$ cat config.mk
export PLATFORM = ihp-sg13g2
export DESIGN_NAME = instr_fetch_decode
export DESIGN_NICKNAME = d
export VERILOG_FILES = /design/src/rtl/instr_fetch_decode_pkg.sv /design/src/rtl/instr_fetch_decode.sv
export SDC_FILE = /design/constraint.sdc
export NUM_CORES = 1
export LEC_CHECK = 0
export BUFFER_PORTS_ARGS = -buffer_cell sg13g2_buf_2
export CORE_ASPECT_RATIO = 1.1
export CORE_MARGIN = 24
export CORE_UTILIZATION = 48
export DETAILED_ROUTE_END_ITERATION = 8
export GPL_TIMING_DRIVEN = 0
export PLACE_DENSITY = 0.78
export SYNTH_ARGS = -nofsm -noshare
export SYNTH_HDL_FRONTEND = slang
export SYNTH_SLANG_ARGS = --single-unit
$ cat constraint.sdc
create_clock -name clk -period 0.97 [get_ports clk]
set_input_delay 0.194 -clock clk [delete_from_list [all_inputs] [get_ports clk]]
set_output_delay 0.194 -clock clk [all_outputs]
set_load 0.005 [all_outputs]
$ cat src/rtl/instr_fetch_decode_pkg.sv
// Shared widths and decode payload types for the PDP-8 style fetch/decode unit.
package instr_fetch_decode_pkg;

    localparam int unsigned ADDR_WIDTH     = 12;
    localparam int unsigned DATA_WIDTH     = 12;
    localparam int unsigned MEM_ADDR_WIDTH = 9;

    typedef struct packed {
        logic                      AND;
        logic                      TAD;
        logic                      ISZ;
        logic                      DCA;
        logic                      JMS;
        logic                      JMP;
        logic                      NOP;
        logic [MEM_ADDR_WIDTH-1:0] mem_inst_addr;
    } pdp_mem_opcode_s;

    typedef struct packed {
        logic NOP;
        logic IAC;
        logic RAL;
        logic RTL;
        logic RAR;
        logic RTR;
        logic CML;
        logic CMA;
        logic CIA;
        logic CLL;
        logic CLA1;
        logic CLA_CLL;
        logic HLT;
        logic OSR;
        logic SKP;
        logic SNL;
        logic SZL;
        logic SZA;
        logic SNA;
        logic SMA;
        logic SPA;
        logic CLA2;
    } pdp_op7_opcode_s;

endpackage

$ cat src/rtl/instr_fetch_decode.sv
// Instruction fetch and decode: one memory read per instruction, decoded into
// one-hot memory-reference / operate flag structs, handshaken by stall.
module instr_fetch_decode
    import instr_fetch_decode_pkg::*;
#(
    parameter logic [ADDR_WIDTH-1:0] START_ADDR = 12'o200
) (
    input  logic                  clk,
    input  logic                  reset_n,
    input  logic                  stall,
    input  logic [ADDR_WIDTH-1:0] PC_value,
    output logic                  ifu_rd_req,
    output logic [ADDR_WIDTH-1:0] ifu_rd_addr,
    input  logic [DATA_WIDTH-1:0] ifu_rd_data,
    output logic [ADDR_WIDTH-1:0] base_addr,
    output pdp_mem_opcode_s       pdp_mem_opcode,
    output pdp_op7_opcode_s       pdp_op7_opcode
);

    typedef enum logic [2:0] {
        IDLE          = 3'd0,
        SEND_REQ      = 3'd1,
        DATA_RCV      = 3'd2,
        DECODE        = 3'd3,
        WAIT_STALL_HI = 3'd4,
        WAIT_STALL_LO = 3'd5
    } state_e;

    state_e                state_q, state_d;
    logic [ADDR_WIDTH-1:0] fetch_addr_q, fetch_addr_d;
    logic                  req_q, req_d;
    logic [DATA_WIDTH-1:0] ir_q, ir_d;
    pdp_mem_opcode_s       mem_op_q, mem_op_d;
    pdp_op7_opcode_s       op7_op_q, op7_op_d;

    pdp_mem_opcode_s       mem_dec;
    pdp_op7_opcode_s       op7_dec;

    // Instruction decode; unlisted operate encodings collapse to NOP
    always_comb begin
        mem_dec = '0;
        op7_dec = '0;
        case (ir_q[11:9])
            3'd0: mem_dec.AND = 1'b1;
            3'd1: mem_dec.TAD = 1'b1;
            3'd2: mem_dec.ISZ = 1'b1;
            3'd3: mem_dec.DCA = 1'b1;
            3'd4: mem_dec.JMS = 1'b1;
            3'd5: mem_dec.JMP = 1'b1;
            3'd6: mem_dec.NOP = 1'b1;
            default: begin
                case (ir_q)
                    12'o7001: op7_dec.IAC     = 1'b1;
                    12'o7004: op7_dec.RAL     = 1'b1;
                    12'o7006: op7_dec.RTL     = 1'b1;
                    12'o7010: op7_dec.RAR     = 1'b1;
                    12'o7012: op7_dec.RTR     = 1'b1;
                    12'o7020: op7_dec.CML     = 1'b1;
                    12'o7040: op7_dec.CMA     = 1'b1;
                    12'o7041: op7_dec.CIA     = 1'b1;
                    12'o7100: op7_dec.CLL     = 1'b1;
                    12'o7200: op7_dec.CLA1    = 1'b1;
                    12'o7300: op7_dec.CLA_CLL = 1'b1;
                    12'o7402: op7_dec.HLT     = 1'b1;
                    12'o7404: op7_dec.OSR     = 1'b1;
                    12'o7410: op7_dec.SKP     = 1'b1;
                    12'o7420: op7_dec.SNL     = 1'b1;
                    12'o7430: op7_dec.SZL     = 1'b1;
                    12'o7440: op7_dec.SZA     = 1'b1;
                    12'o7450: op7_dec.SNA     = 1'b1;
                    12'o7500: op7_dec.SMA     = 1'b1;
                    12'o7510: op7_dec.SPA     = 1'b1;
                    12'o7600: op7_dec.CLA2    = 1'b1;
                    default:  op7_dec.NOP     = 1'b1;
                endcase
            end
        endcase
        if (ir_q[11:9] < 3'd6) begin
            mem_dec.mem_inst_addr = ir_q[8:0];
        end
    end

    // Fetch sequencing; the request flop is set on entry to SEND_REQ
    always_comb begin
        state_d      = state_q;
        fetch_addr_d = fetch_addr_q;
        req_d        = 1'b0;
        ir_d         = ir_q;
        mem_op_d     = mem_op_q;
        op7_op_d     = op7_op_q;
        case (state_q)
            IDLE: begin
                fetch_addr_d = START_ADDR;
                req_d        = 1'b1;
                state_d      = SEND_REQ;
            end
            SEND_REQ: begin
                state_d = DATA_RCV;
            end
            DATA_RCV: begin
                ir_d    = ifu_rd_data;
                state_d = DECODE;
            end
            DECODE: begin
                mem_op_d = mem_dec;
                op7_op_d = op7_dec;
                state_d  = WAIT_STALL_HI;
            end
            WAIT_STALL_HI: begin
                if (stall) begin
                    state_d = WAIT_STALL_LO;
                end
            end
            WAIT_STALL_LO: begin
                if (!stall) begin
                    fetch_addr_d = PC_value;
                    req_d        = 1'b1;
                    state_d      = SEND_REQ;
                end
            end
            default: begin
                state_d = IDLE;
            end
        endcase
    end

    always_ff @(posedge clk or negedge reset_n) begin
        if (!reset_n) begin
            state_q      <= IDLE;
            fetch_addr_q <= '0;
            req_q        <= 1'b0;
            ir_q         <= '0;
            mem_op_q     <= '0;
            op7_op_q     <= '0;
        end else begin
            state_q      <= state_d;
            fetch_addr_q <= fetch_addr_d;
            req_q        <= req_d;
            ir_q         <= ir_d;
            mem_op_q     <= mem_op_d;
            op7_op_q     <= op7_op_d;
        end
    end

    assign ifu_rd_req     = req_q;
    assign ifu_rd_addr    = fetch_addr_q;
    assign base_addr      = START_ADDR;
    assign pdp_mem_opcode = mem_op_q;
    assign pdp_op7_opcode = op7_op_q;

endmodule

==> impl_metrics.csv, run 1 <==
group,metric,value,unit
timing,min_period,1130,ps
power_and_ir_drop,powerDensity,1430,nW/um^2
floorplan,placementRows,29,
placement,hpwlAfterDp,9.90,mm
yosys,muxShareOfSynthArea,3.54,%
yosys,synth-main-ff-cell,"dfrbpq_1",
critical_path,slowest_stage,"dfrbpq_1",
critical_path,start_kind,"flop",
cts,clk_pin_slew_worst_paths,30,ps
yosys,synth_compound_area_share,10.9,%
grt,grt_use_total,8.34,%
worst_hold_path,hp-start,"PC_value[0]",
timing,fmax,0.882,GHz
critical_path,crit_type,"reg2reg",
timing,fin_tns_setup,-4220,ps
floorplan,die_h,162,um
yosys,yosysWarnings,1,
timing,setup_viol,59,
yosys,avgSynthCellArea,17.6,sq um
cts,numClockSinks,66,
worst_hold_path,holdPathStages,3,
cells_and_area,regArea,3260,sq um
cts,clockBufferDepth,2,
timing,drv_fanout,1,
critical_path,crit_chain,"buf_8 -> buf_8 -> nor3_2 -> and2_1 -> a221oi_1 -> nand4_1 -> o21ai_1",
critical_path,crit_path_end_kind,"flop",
placement,gp_congestion,0.547,
floorplan,tapCellCount,0,
cells_and_area,syn_to_final_growth,60.8,%
cells_and_area,multiInputGateArea,2260,sq um
critical_path,critPathTopFamily,"compound AO/OA/AOI/OAI gates",
critical_path,arrival,1340,ps
timing,min_period_over_period,117,%
outcome,status,"finished with violations",
grt,gr-total-overflow,0,
critical_path,r2r-start,"ir_q[6]$_DFFE_PN0P_",
critical_path,worstPathRequired,1180,ps
detailed_routing,via_per_inst,6.13,
grt,first_global_vias,3089,
detailed_routing,metal4_length,1.51,mm
cells_and_area,nets,560,
worst_hold_path,hp-class,"in2reg",
outcome,violations,"fanout limit, setup timing",
placement,dp_slack,-447,ps
cts,cts_tree,"done",
cells_and_area,num_antenna_cells,0,
critical_path,critPathMaxFanout,8,
grt,antenna_found_initial,0,
cells_and_area,final_layout_size_suffix_gt1_share,41.3,%
cts,htreeDepth,4,
grt,grt_max_degree,17,
cts,root_buffer,"buf_4",
critical_path,path_buf_inv,2,
yosys,synth_comb_area_leader,"simple AND/OR/NAND/NOR gates",
timing,slew_headroom,88.9,%
floorplan,die_area,24500,sq um
yosys,synth_most_common_cell,"dfrbpq_1",
yosys,synth_top_area_share,57.3,%
cts,cts_buffers,17,
timing,fin_hold_ws,21.8,ps
critical_path,slowest_delay,210,ps
placement,io_buffers,77,
detailed_routing,wl_metal2,8.92,mm
critical_path,worst-path-stages,7,
detailed_routing,metal3_length,6.59,mm
detailed_routing,routedWlPerCell,31.3,um
power_and_ir_drop,vdd.ir_drop.worst,14.1,mV
yosys,synth_seq_area_share,57.3,%
yosys,synth_cell_type_count,33,
yosys,syn_area,5640,sq um
critical_path,crit_start,"ir_q[6]$_DFFE_PN0P_",
yosys,synth.largest_area_cell,"dfrbpq_1",
detailed_routing,drcViolationCount,0,
yosys,synth_xor_area_share,1.03,%
yosys,yosys-top-cells-area,"dfrbpq_1 (57%), o21ai_1 (6.9%), nand2_1 (5.0%)",
power_and_ir_drop,p_leak,0.242,uW
timing,worst_clock_skew,6.55,ps
yosys,netlist_top_cells_count,"dfrbpq_1 (66), o21ai_1 (43), nand2_1 (39), buf_1 (26), inv_1 (20)",
critical_path,reg2reg_depth,7,
timing,rsz0062_at_grt,"yes",
cts,clk_latency,340,ps
timing,drv_slew,0,
timing,fin_ws,-164,ps
yosys,synth_seq_cells,66,
critical_path,crit_top_cell,"buf_8",
yosys,synth_simple_gate_area_share,19.8,%
job,drv_cap,0,
detailed_routing,wirelength,17.0,mm
cells_and_area,fill_cells,376,
grt,grt_pass1_wl,22.5,mm
yosys,syn_inst,320,
timing,worst_pin_slew,279,ps
floorplan,io_pins,90,
detailed_routing,dr.pass1.iters,5,
floorplan,initial_core_util,49.9,%
timing,hold_viol_final,0,
floorplan,die_w,151,um
detailed_routing,ant_nets,0,
floorplan,core_area,11300,sq um
detailed_routing,drt_iter0_drc,266,
detailed_routing,num_vias,3343,
## repair_timing
| action | 4_1_cts | 5_1_grt |
|---|---|---|
| hold endpoints to repair | 0 | 2 |
| hold buffers | 0 | 2 |
| resized for setup | 124 | 68 |
| setup buffers | 61 | 27 |
| endpoints found under the setup margin | 58 | 63 |
| pin swaps | 58 | 32 |
## cell families (layout without fill, tap and decap cells)
logic type             Yosys count  count (layout)
AND/OR/NAND/NOR                123             123
flip-flops                      66              66
AO/OA/AOI/OAI                   61              61
buffers and inverters           53             268
multiplexers                    11              11
XOR/XNOR                         4               4
other                            2              12
## metrics by stage
step	power [uW]	util (%)	std cells	cell area, sq um
after floorplan	6730	-	330	5730
after global placement	7570	56.9	407	6430
after detailed placement	7870	58.8	438	6660
after CTS	11600	74.0	524	8370
after global routing	13500	80.2	545	9070
final	13000	80.2	545	9070
## layer usage
metal,share of wire [%],track usage (%)
Metal5,0.16,0
Metal4,8.8,0.945
Metal3,39,11.7
Metal2,52,22.1
## worst min-delay path, delay by kind of cell
kind	cells	cell delay, ps
AND/OR/NAND/NOR	1	40
buffers and inverters	1	60
AO/OA/AOI/OAI	1	40
## sequential cells by signal, summed over array words and instances (netlist names)
signal / cells
ir_q: 12
ifu_rd_req: 1
ifu_rd_addr: 12
pdp_op7_opcode: 22
state_q: 3
pdp_mem_opcode: 16
## placed cells by master (no fill, tap or decap), drive strengths merged, types with 3 or more instances in the layout
cell type,n
o21ai,43
tielo,11
nor2b,4
dfrbpq,66
or2,6
nor2,8
nor3,17
nand3b,3
a21o,12
nand3,15
nor4,12
nand2,39
buf,232
a22oi,3
inv,34
nand4,3
nand2b,10
mux2,11
## final cells by class
cell class              count  area share, %
flip-flops and latches     66           35.9
repair buffers            193           26.7
multi-input cells         199           24.9
plain buffers              24           5.20
clock buffers              17           4.32
inverters                  20           1.20
tie cells                  12          0.960
clock inverters            14          0.840
## path summary, 6_finish.rpt
| check | endpoint | slack [ps] |
|---|---|---|
| max in group asynchronous | pdp_mem_opcode[0]$_DFFE_PN0P_ | 140 |
| min reg2reg | pdp_op7_opcode[12]$_DFFE_PN0P_ | 280 |
| max | pdp_op7_opcode[21]$_DFFE_PN0P_ | -160 |
| min in group asynchronous | pdp_mem_opcode[9]$_DFFE_PN0P_ | 160 |
| max reg2reg | pdp_op7_opcode[21]$_DFFE_PN0P_ | -160 |
| min | ifu_rd_addr[0]$_DFFE_PN0P_ | 20 |
## power by group
part           switching, uW  internal (uW)
registers                350           4760
logic                   2460           3300
clock network            816           1290
total                   3630           9350
Power figures use the tool's default switching activity.
==> run 2, diff against run 1 <==
--- a/config.mk
+++ b/config.mk
@@ -7,7 +7,7 @@
 export LEC_CHECK = 0
 export BUFFER_PORTS_ARGS = -buffer_cell sg13g2_buf_2
 export CORE_ASPECT_RATIO = 1.1
-export CORE_MARGIN = 24
+export CORE_MARGIN = 25
 export CORE_UTILIZATION = 48
 export DETAILED_ROUTE_END_ITERATION = 8
 export GPL_TIMING_DRIVEN = 0
==> impl_metrics.csv, run 2 (synthesized netlist as in run 1, its figures left out) <==
group,metric,value,unit
outcome,status,"finished with violations",
outcome,violations,"fanout limit, setup timing",
cells_and_area,syn_to_final_growth,57.2,%
timing,drv_fanout,1,
detailed_routing,metal3_length,6.64,mm
cells_and_area,layout_commonest_cell,"buf_2",
critical_path,slowest_stage,"dfrbpq_2",
grt,grt_pass1_wl,21.4,mm
cts,cts_buffers,17,
floorplan,die_h,164,um
cts,htreeDepth,4,
cells_and_area,final_cell_mix,"buf_2 (92), buf_1 (75), dfrbpq_1 (52)",
detailed_routing,routedWlPerCell,30.8,um
floorplan,die_w,153,um
cts,clk_latency,340,ps
detailed_routing,drt_iter0_drc,327,
critical_path,critPathMaxFanout,4,
detailed_routing,num_vias,3366,
detailed_routing,metal4_length,1.59,mm
critical_path,start_kind,"flop",
timing,hold_viol_final,0,
timing,worst_clock_skew,8.78,ps
cells_and_area,largest_reg_flops,22,
detailed_routing,wl_metal2,8.56,mm
cells_and_area,final_layout_size_suffix_gt1_share,40.5,%
floorplan,initial_core_util,50.1,%
timing,slew_headroom,90.0,%
critical_path,worstPathRequired,1190,ps
floorplan,io_pins,90,
power_and_ir_drop,power,12500,uW
grt,grt_max_degree,17,
critical_path,crit_type,"reg2reg",
timing,worst_pin_slew,251,ps
cts,numClockSinks,66,
timing,drv_slew,0,
detailed_routing,dr.pass1.iters,5,
placement,io_buffers,77,
grt,antenna_found_initial,0,
job,drv_cap,0,
placement,hpwlAfterDp,9.93,mm
floorplan,core_area,11300,sq um
critical_path,arrival,1320,ps
detailed_routing,drcViolationCount,0,
grt,gr-total-overflow,0,
cts,root_buffer,"buf_4",
critical_path,crit_chain,"nand3_1 -> or2_2 -> buf_8 -> nor3_2 -> buf_2 -> a22oi_1 -> inv_1",
power_and_ir_drop,vdd.ir_drop.worst,25.1,mV
detailed_routing,wirelength,16.8,mm
timing,min_period,1100,ps
placement,gp_congestion,0.546,
cts,cts_tree,"done",
floorplan,die_area,25100,sq um
timing,setup_viol,49,
timing,min_period_over_period,113,%
cells_and_area,fin_util,78.8,%
timing,fin_ws,-129,ps
grt,first_global_vias,3080,
timing,fin_tns_setup,-2930,ps
cts,clockBufferDepth,2,
cts,clk_pin_slew_worst_paths,30,ps
critical_path,crit_path_end_kind,"flop",
power_and_ir_drop,powerDensity,1410,nW/um^2
grt,grt_use_total,7.82,%
critical_path,slowest_delay,200,ps
timing,fmax,0.910,GHz
detailed_routing,ant_nets,0,
timing,rsz0062_at_grt,"yes",
detailed_routing,via_per_inst,6.16,
floorplan,tapCellCount,0,
worst_hold_path,hp-class,"in2reg",
power_and_ir_drop,p_leak,0.245,uW
floorplan,placementRows,29,
cells_and_area,num_antenna_cells,0,
cells_and_area,nets,561,
[run 2: cell count changes in the layout (fill, tap and decap cells not counted), moves of 4 or more]
cell           change
buf_16             -9
buf_1              +7
buf_2              -7
dlygate4sd3_1      +5
buf_8              +4
nand2_1            -4
nand2_2            +4
[run 2: repair_timing]
item | 4_1_cts | 5_1_grt
hold endpoints to repair | 0 | 7
pin swaps | 29 | 44
setup buffers | 57 | 25
endpoints found under the setup margin | 61 | 61
gates resized for setup | 96 | 79
hold buffers | 0 | 7
[run 2: routing by layer]
metal   GRT usage (%)  share of wire [%]
Metal4          0.276                9.5
Metal3           11.8                 39
Metal2           20.3                 51
Metal5              0               0.15
[run 2: where the power goes]
part           switching, uW  internal, uW
sequential               328          4760
clock                    827          1290
combinational           2390          2910
total                   3550          8960
[run 2: stage by stage]
step / area (sq um) / instances / setup slack, ps / hold slack [ps]
final: 8870 / 546 / -129 / 27.3
after global routing: 8870 / 546 / -235 / 5.30
after detailed placement: 6660 / 439 / -446 / 277
after CTS: 8010 / 519 / -69.0 / 5.01
after global placement: 6430 / 407 / -263 / 271
after floorplan: 5730 / 330 / -32.6 / 270
[run 2: path summary, 6_finish.rpt]
| path | startpoint | cells after the start | endpoint | slack [ps] |
|---|---|---|---|---|
| setup / recovery | ir_q[10]$_DFFE_PN0P_ | 7 | pdp_op7_opcode[20]$_DFFE_PN0P_ | -130 |
| hold / removal | PC_value[2] | 3 | ifu_rd_addr[2]$_DFFE_PN0P_ | 30 |
| setup reg to reg | ir_q[10]$_DFFE_PN0P_ | 7 | pdp_op7_opcode[20]$_DFFE_PN0P_ | -130 |
| hold reg to reg | pdp_op7_opcode[15]$_DFFE_PN0P_ | 2 | pdp_op7_opcode[15]$_DFFE_PN0P_ | 290 |
| max in group asynchronous | reset_n | 5 | ifu_rd_addr[10]$_DFFE_PN0P_ | 120 |
| min in group asynchronous | reset_n | 3 | ir_q[4]$_DFFE_PN0P_ | 440 |
[run 2: critical path, delay by kind of cell, from the launching register on]
| kind | cells | cell delay, ps |
|---|---|---|
| flip-flops | 1 | 200 |
| AO/OA/AOI/OAI | 1 | 70 |
| buffers and inverters | 3 | 260 |
| AND/OR/NAND/NOR | 3 | 440 |
[run 2: layout make-up]
| class | instances | area (sq um) |
|---|---|---|
| sequential | 66 | 3260 |
| fill | 397 | 2390 |
| multi-input combinational | 199 | 2280 |
| timing repair buffer | 194 | 2270 |
| clock buffer | 17 | 392 |
| buffer | 24 | 392 |
| inverter | 20 | 111 |
| tie | 12 | 87.1 |
| clock inverter | 14 | 76.2 |
==> run 3, diff against run 2 <==
--- a/config.mk
+++ b/config.mk
@@ -8,10 +8,11 @@
 export BUFFER_PORTS_ARGS = -buffer_cell sg13g2_buf_2
 export CORE_ASPECT_RATIO = 1.1
 export CORE_MARGIN = 25
-export CORE_UTILIZATION = 48
+export CORE_UTILIZATION = 49
+export CTS_BUF_LIST = sg13g2_buf_8
 export DETAILED_ROUTE_END_ITERATION = 8
 export GPL_TIMING_DRIVEN = 0
-export PLACE_DENSITY = 0.78
+export PLACE_DENSITY = 0.79
 export SYNTH_ARGS = -nofsm -noshare
 export SYNTH_HDL_FRONTEND = slang
 export SYNTH_SLANG_ARGS = --single-unit
==> impl_metrics.csv, run 3 (synthesized netlist as in run 1, its figures left out) <==
group,metric,value,unit
power_and_ir_drop,powerDensity,1430,nW/um^2
cts,numClockSinks,66,
critical_path,crit_start,"state_q[2]$_DFFE_PN0P_",
detailed_routing,num_vias,3223,
placement,gp_congestion,0.547,
critical_path,path_buf_inv,4,
grt,gr-total-overflow,0,
power_and_ir_drop,vdd.ir_drop.worst,8.63,mV
cells_and_area,nets,542,
cells_and_area,largest_reg_flops,22,
grt,first_global_vias,2957,
placement,dp.cells,437,
cells_and_area,final_cell_mix,"buf_2 (94), buf_1 (68), dfrbpq_1 (53)",
floorplan,placementRows,29,
cells_and_area,layout_commonest_cell,"buf_2",
timing,rsz0062_at_grt,"yes",
floorplan,tapCellCount,0,
cts,cts_buffers,17,
detailed_routing,drcViolationCount,0,
cells_and_area,stdcell_count,527,
timing,worst_clock_skew,4.30,ps
timing,min_period_over_period,115,%
power_and_ir_drop,p_leak,0.242,uW
detailed_routing,dr.pass1.iters,4,
placement,hpwlAfterDp,10.0,mm
floorplan,io_pins,90,
grt,grt_pass1_wl,21.1,mm
cts,cts_tree,"done",
grt,grt_use_total,7.79,%
critical_path,critPathTopFamily,"buffers and inverters",
cts,clk_latency,230,ps
timing,fin_tns_setup,-3600,ps
detailed_routing,ant_nets,0,
floorplan,core_area,11200,sq um
worst_hold_path,hp-start,"PC_value[9]",
timing,fmax,0.895,GHz
critical_path,crit_top_cell,"buf_16",
critical_path,reg2reg_depth,7,
floorplan,initial_core_util,50.6,%
critical_path,rrSetupSlack,-150,ps
cts,root_buffer,"buf_8",
critical_path,crit_path_end_kind,"flop",
detailed_routing,via_per_inst,6.12,
outcome,violations,"fanout limit, setup timing",
timing,setup_viol,48,
grt,grt_max_degree,17,
cts,clockBufferDepth,2,
timing,drv_slew,0,
outcome,status,"finished with violations",
cts,clk_pin_slew_worst_paths,30,ps
timing,slew_headroom,90.4,%
critical_path,start_kind,"flop",
timing,worst_pin_slew,241,ps
job,drv_cap,0,
floorplan,die_w,152,um
critical_path,arrival,1230,ps
worst_hold_path,hp-class,"in2reg",
placement,io_buffers,77,
timing,hold_viol_final,0,
critical_path,crit_end,"pdp_op7_opcode[7]$_DFFE_PN0P_",
floorplan,die_area,24800,sq um
detailed_routing,wirelength,16.2,mm
timing,min_period,1120,ps
grt,antenna_found_initial,0,
critical_path,crit_chain,"nand3b_1 -> buf_2 -> buf_8 -> buf_16 -> buf_16 -> nor3_2 -> a21o_1",
critical_path,r2r_end,"pdp_op7_opcode[7]$_DFFE_PN0P_",
timing,drv_fanout,1,
critical_path,slowest_delay,190,ps
critical_path,worstPathRequired,1080,ps
cells_and_area,syn_to_final_growth,53.8,%
detailed_routing,routedWlPerCell,30.8,um
critical_path,crit_type,"reg2reg",
critical_path,worst-path-stages,7,
floorplan,die_h,163,um
cells_and_area,num_antenna_cells,0,
critical_path,r2r-start,"state_q[2]$_DFFE_PN0P_",
timing,fin_ws,-147,ps
detailed_routing,drt_iter0_drc,289,
critical_path,slowest_stage,"dfrbpq_2",
cells_and_area,final_layout_size_suffix_gt1_share,39.1,%
cells_and_area,fin_util,77.8,%
cts,htreeDepth,4,
critical_path,critPathMaxFanout,8,
==> run 3: worst min path at each step <==
| stage | slack [ps] | depth (start not counted) | endpoint |
|---|---|---|---|
| 2_1_floorplan | 270 | 2 | pdp_mem_opcode[10]$_DFFE_PN0P_ |
| 6_report | 130 | 3 | ifu_rd_addr[9]$_DFFE_PN0P_ |
| 5_1_grt | 120 | 3 | ifu_rd_addr[10]$_DFFE_PN0P_ |
| 3_3_place_gp | 270 | 2 | pdp_op7_opcode[2]$_DFFE_PN0P_ |
| 4_1_cts | 110 | 3 | ir_q[4]$_DFFE_PN0P_ |
| 3_5_place_dp | 280 | 2 | pdp_op7_opcode[5]$_DFFE_PN0P_ |
==> run 3: metrics by stage <==
step	total power [uW]	worst slack (ps)	area, sq um	hold slack, ps
2_1_floorplan	6730	-32.6	5730	270
3_3_place_gp	7570	-263	6430	271
3_5_place_dp	7870	-440	6650	276
4_1_cts	10900	-85.7	7890	114
5_1_grt	12900	-205	8670	116
6_report	12400	-147	8670	135
==> run 3: power breakdown <==
group | switching (uW) | internal [uW]
Sequential | 350 | 4760
Clock | 811 | 1320
Combinational | 2340 | 2830
Total | 3510 | 8910
==> run 3: routing by layer <==
layer	vias up	global-route usage (%)	wire, um	part of all wire (%)
Metal1	1524	-	-	-
Metal2	1499	20.2	8270	51
Metal3	200	11.4	6620	41
Metal4	0	0.719	1340	8.2
Metal5	-	0	0	0
==> run 3: final cells by class <==
class,count,area [sq um]
buffer,27,463
clock inverter,14,76.2
fill,422,2480
timing repair buffer,172,2030
tie,12,87.1
multi-input combinational,199,2250
inverter,20,109
sequential,66,3260
clock buffer,17,401
==> run 3: what timing repair did <==
| item | 4_1_cts | 5_1_grt |
|---|---|---|
| pin swaps | 27 | 39 |
| setup buffers | 38 | 29 |
| setup endpoints to repair | 56 | 55 |
| gates cloned | 0 | 0 |
| hold buffers | 0 | 0 |
| gates resized for setup | 92 | 67 |
==> run 3: worst register-to-register path: cells and delay by family (launching register included) <==
kind                   cells  stage delay (ps)
and+or+nand+nor            2              300
buffers and inverters      4              420
DFF                        1              190
AOI/OAI and AO/OA          1              110
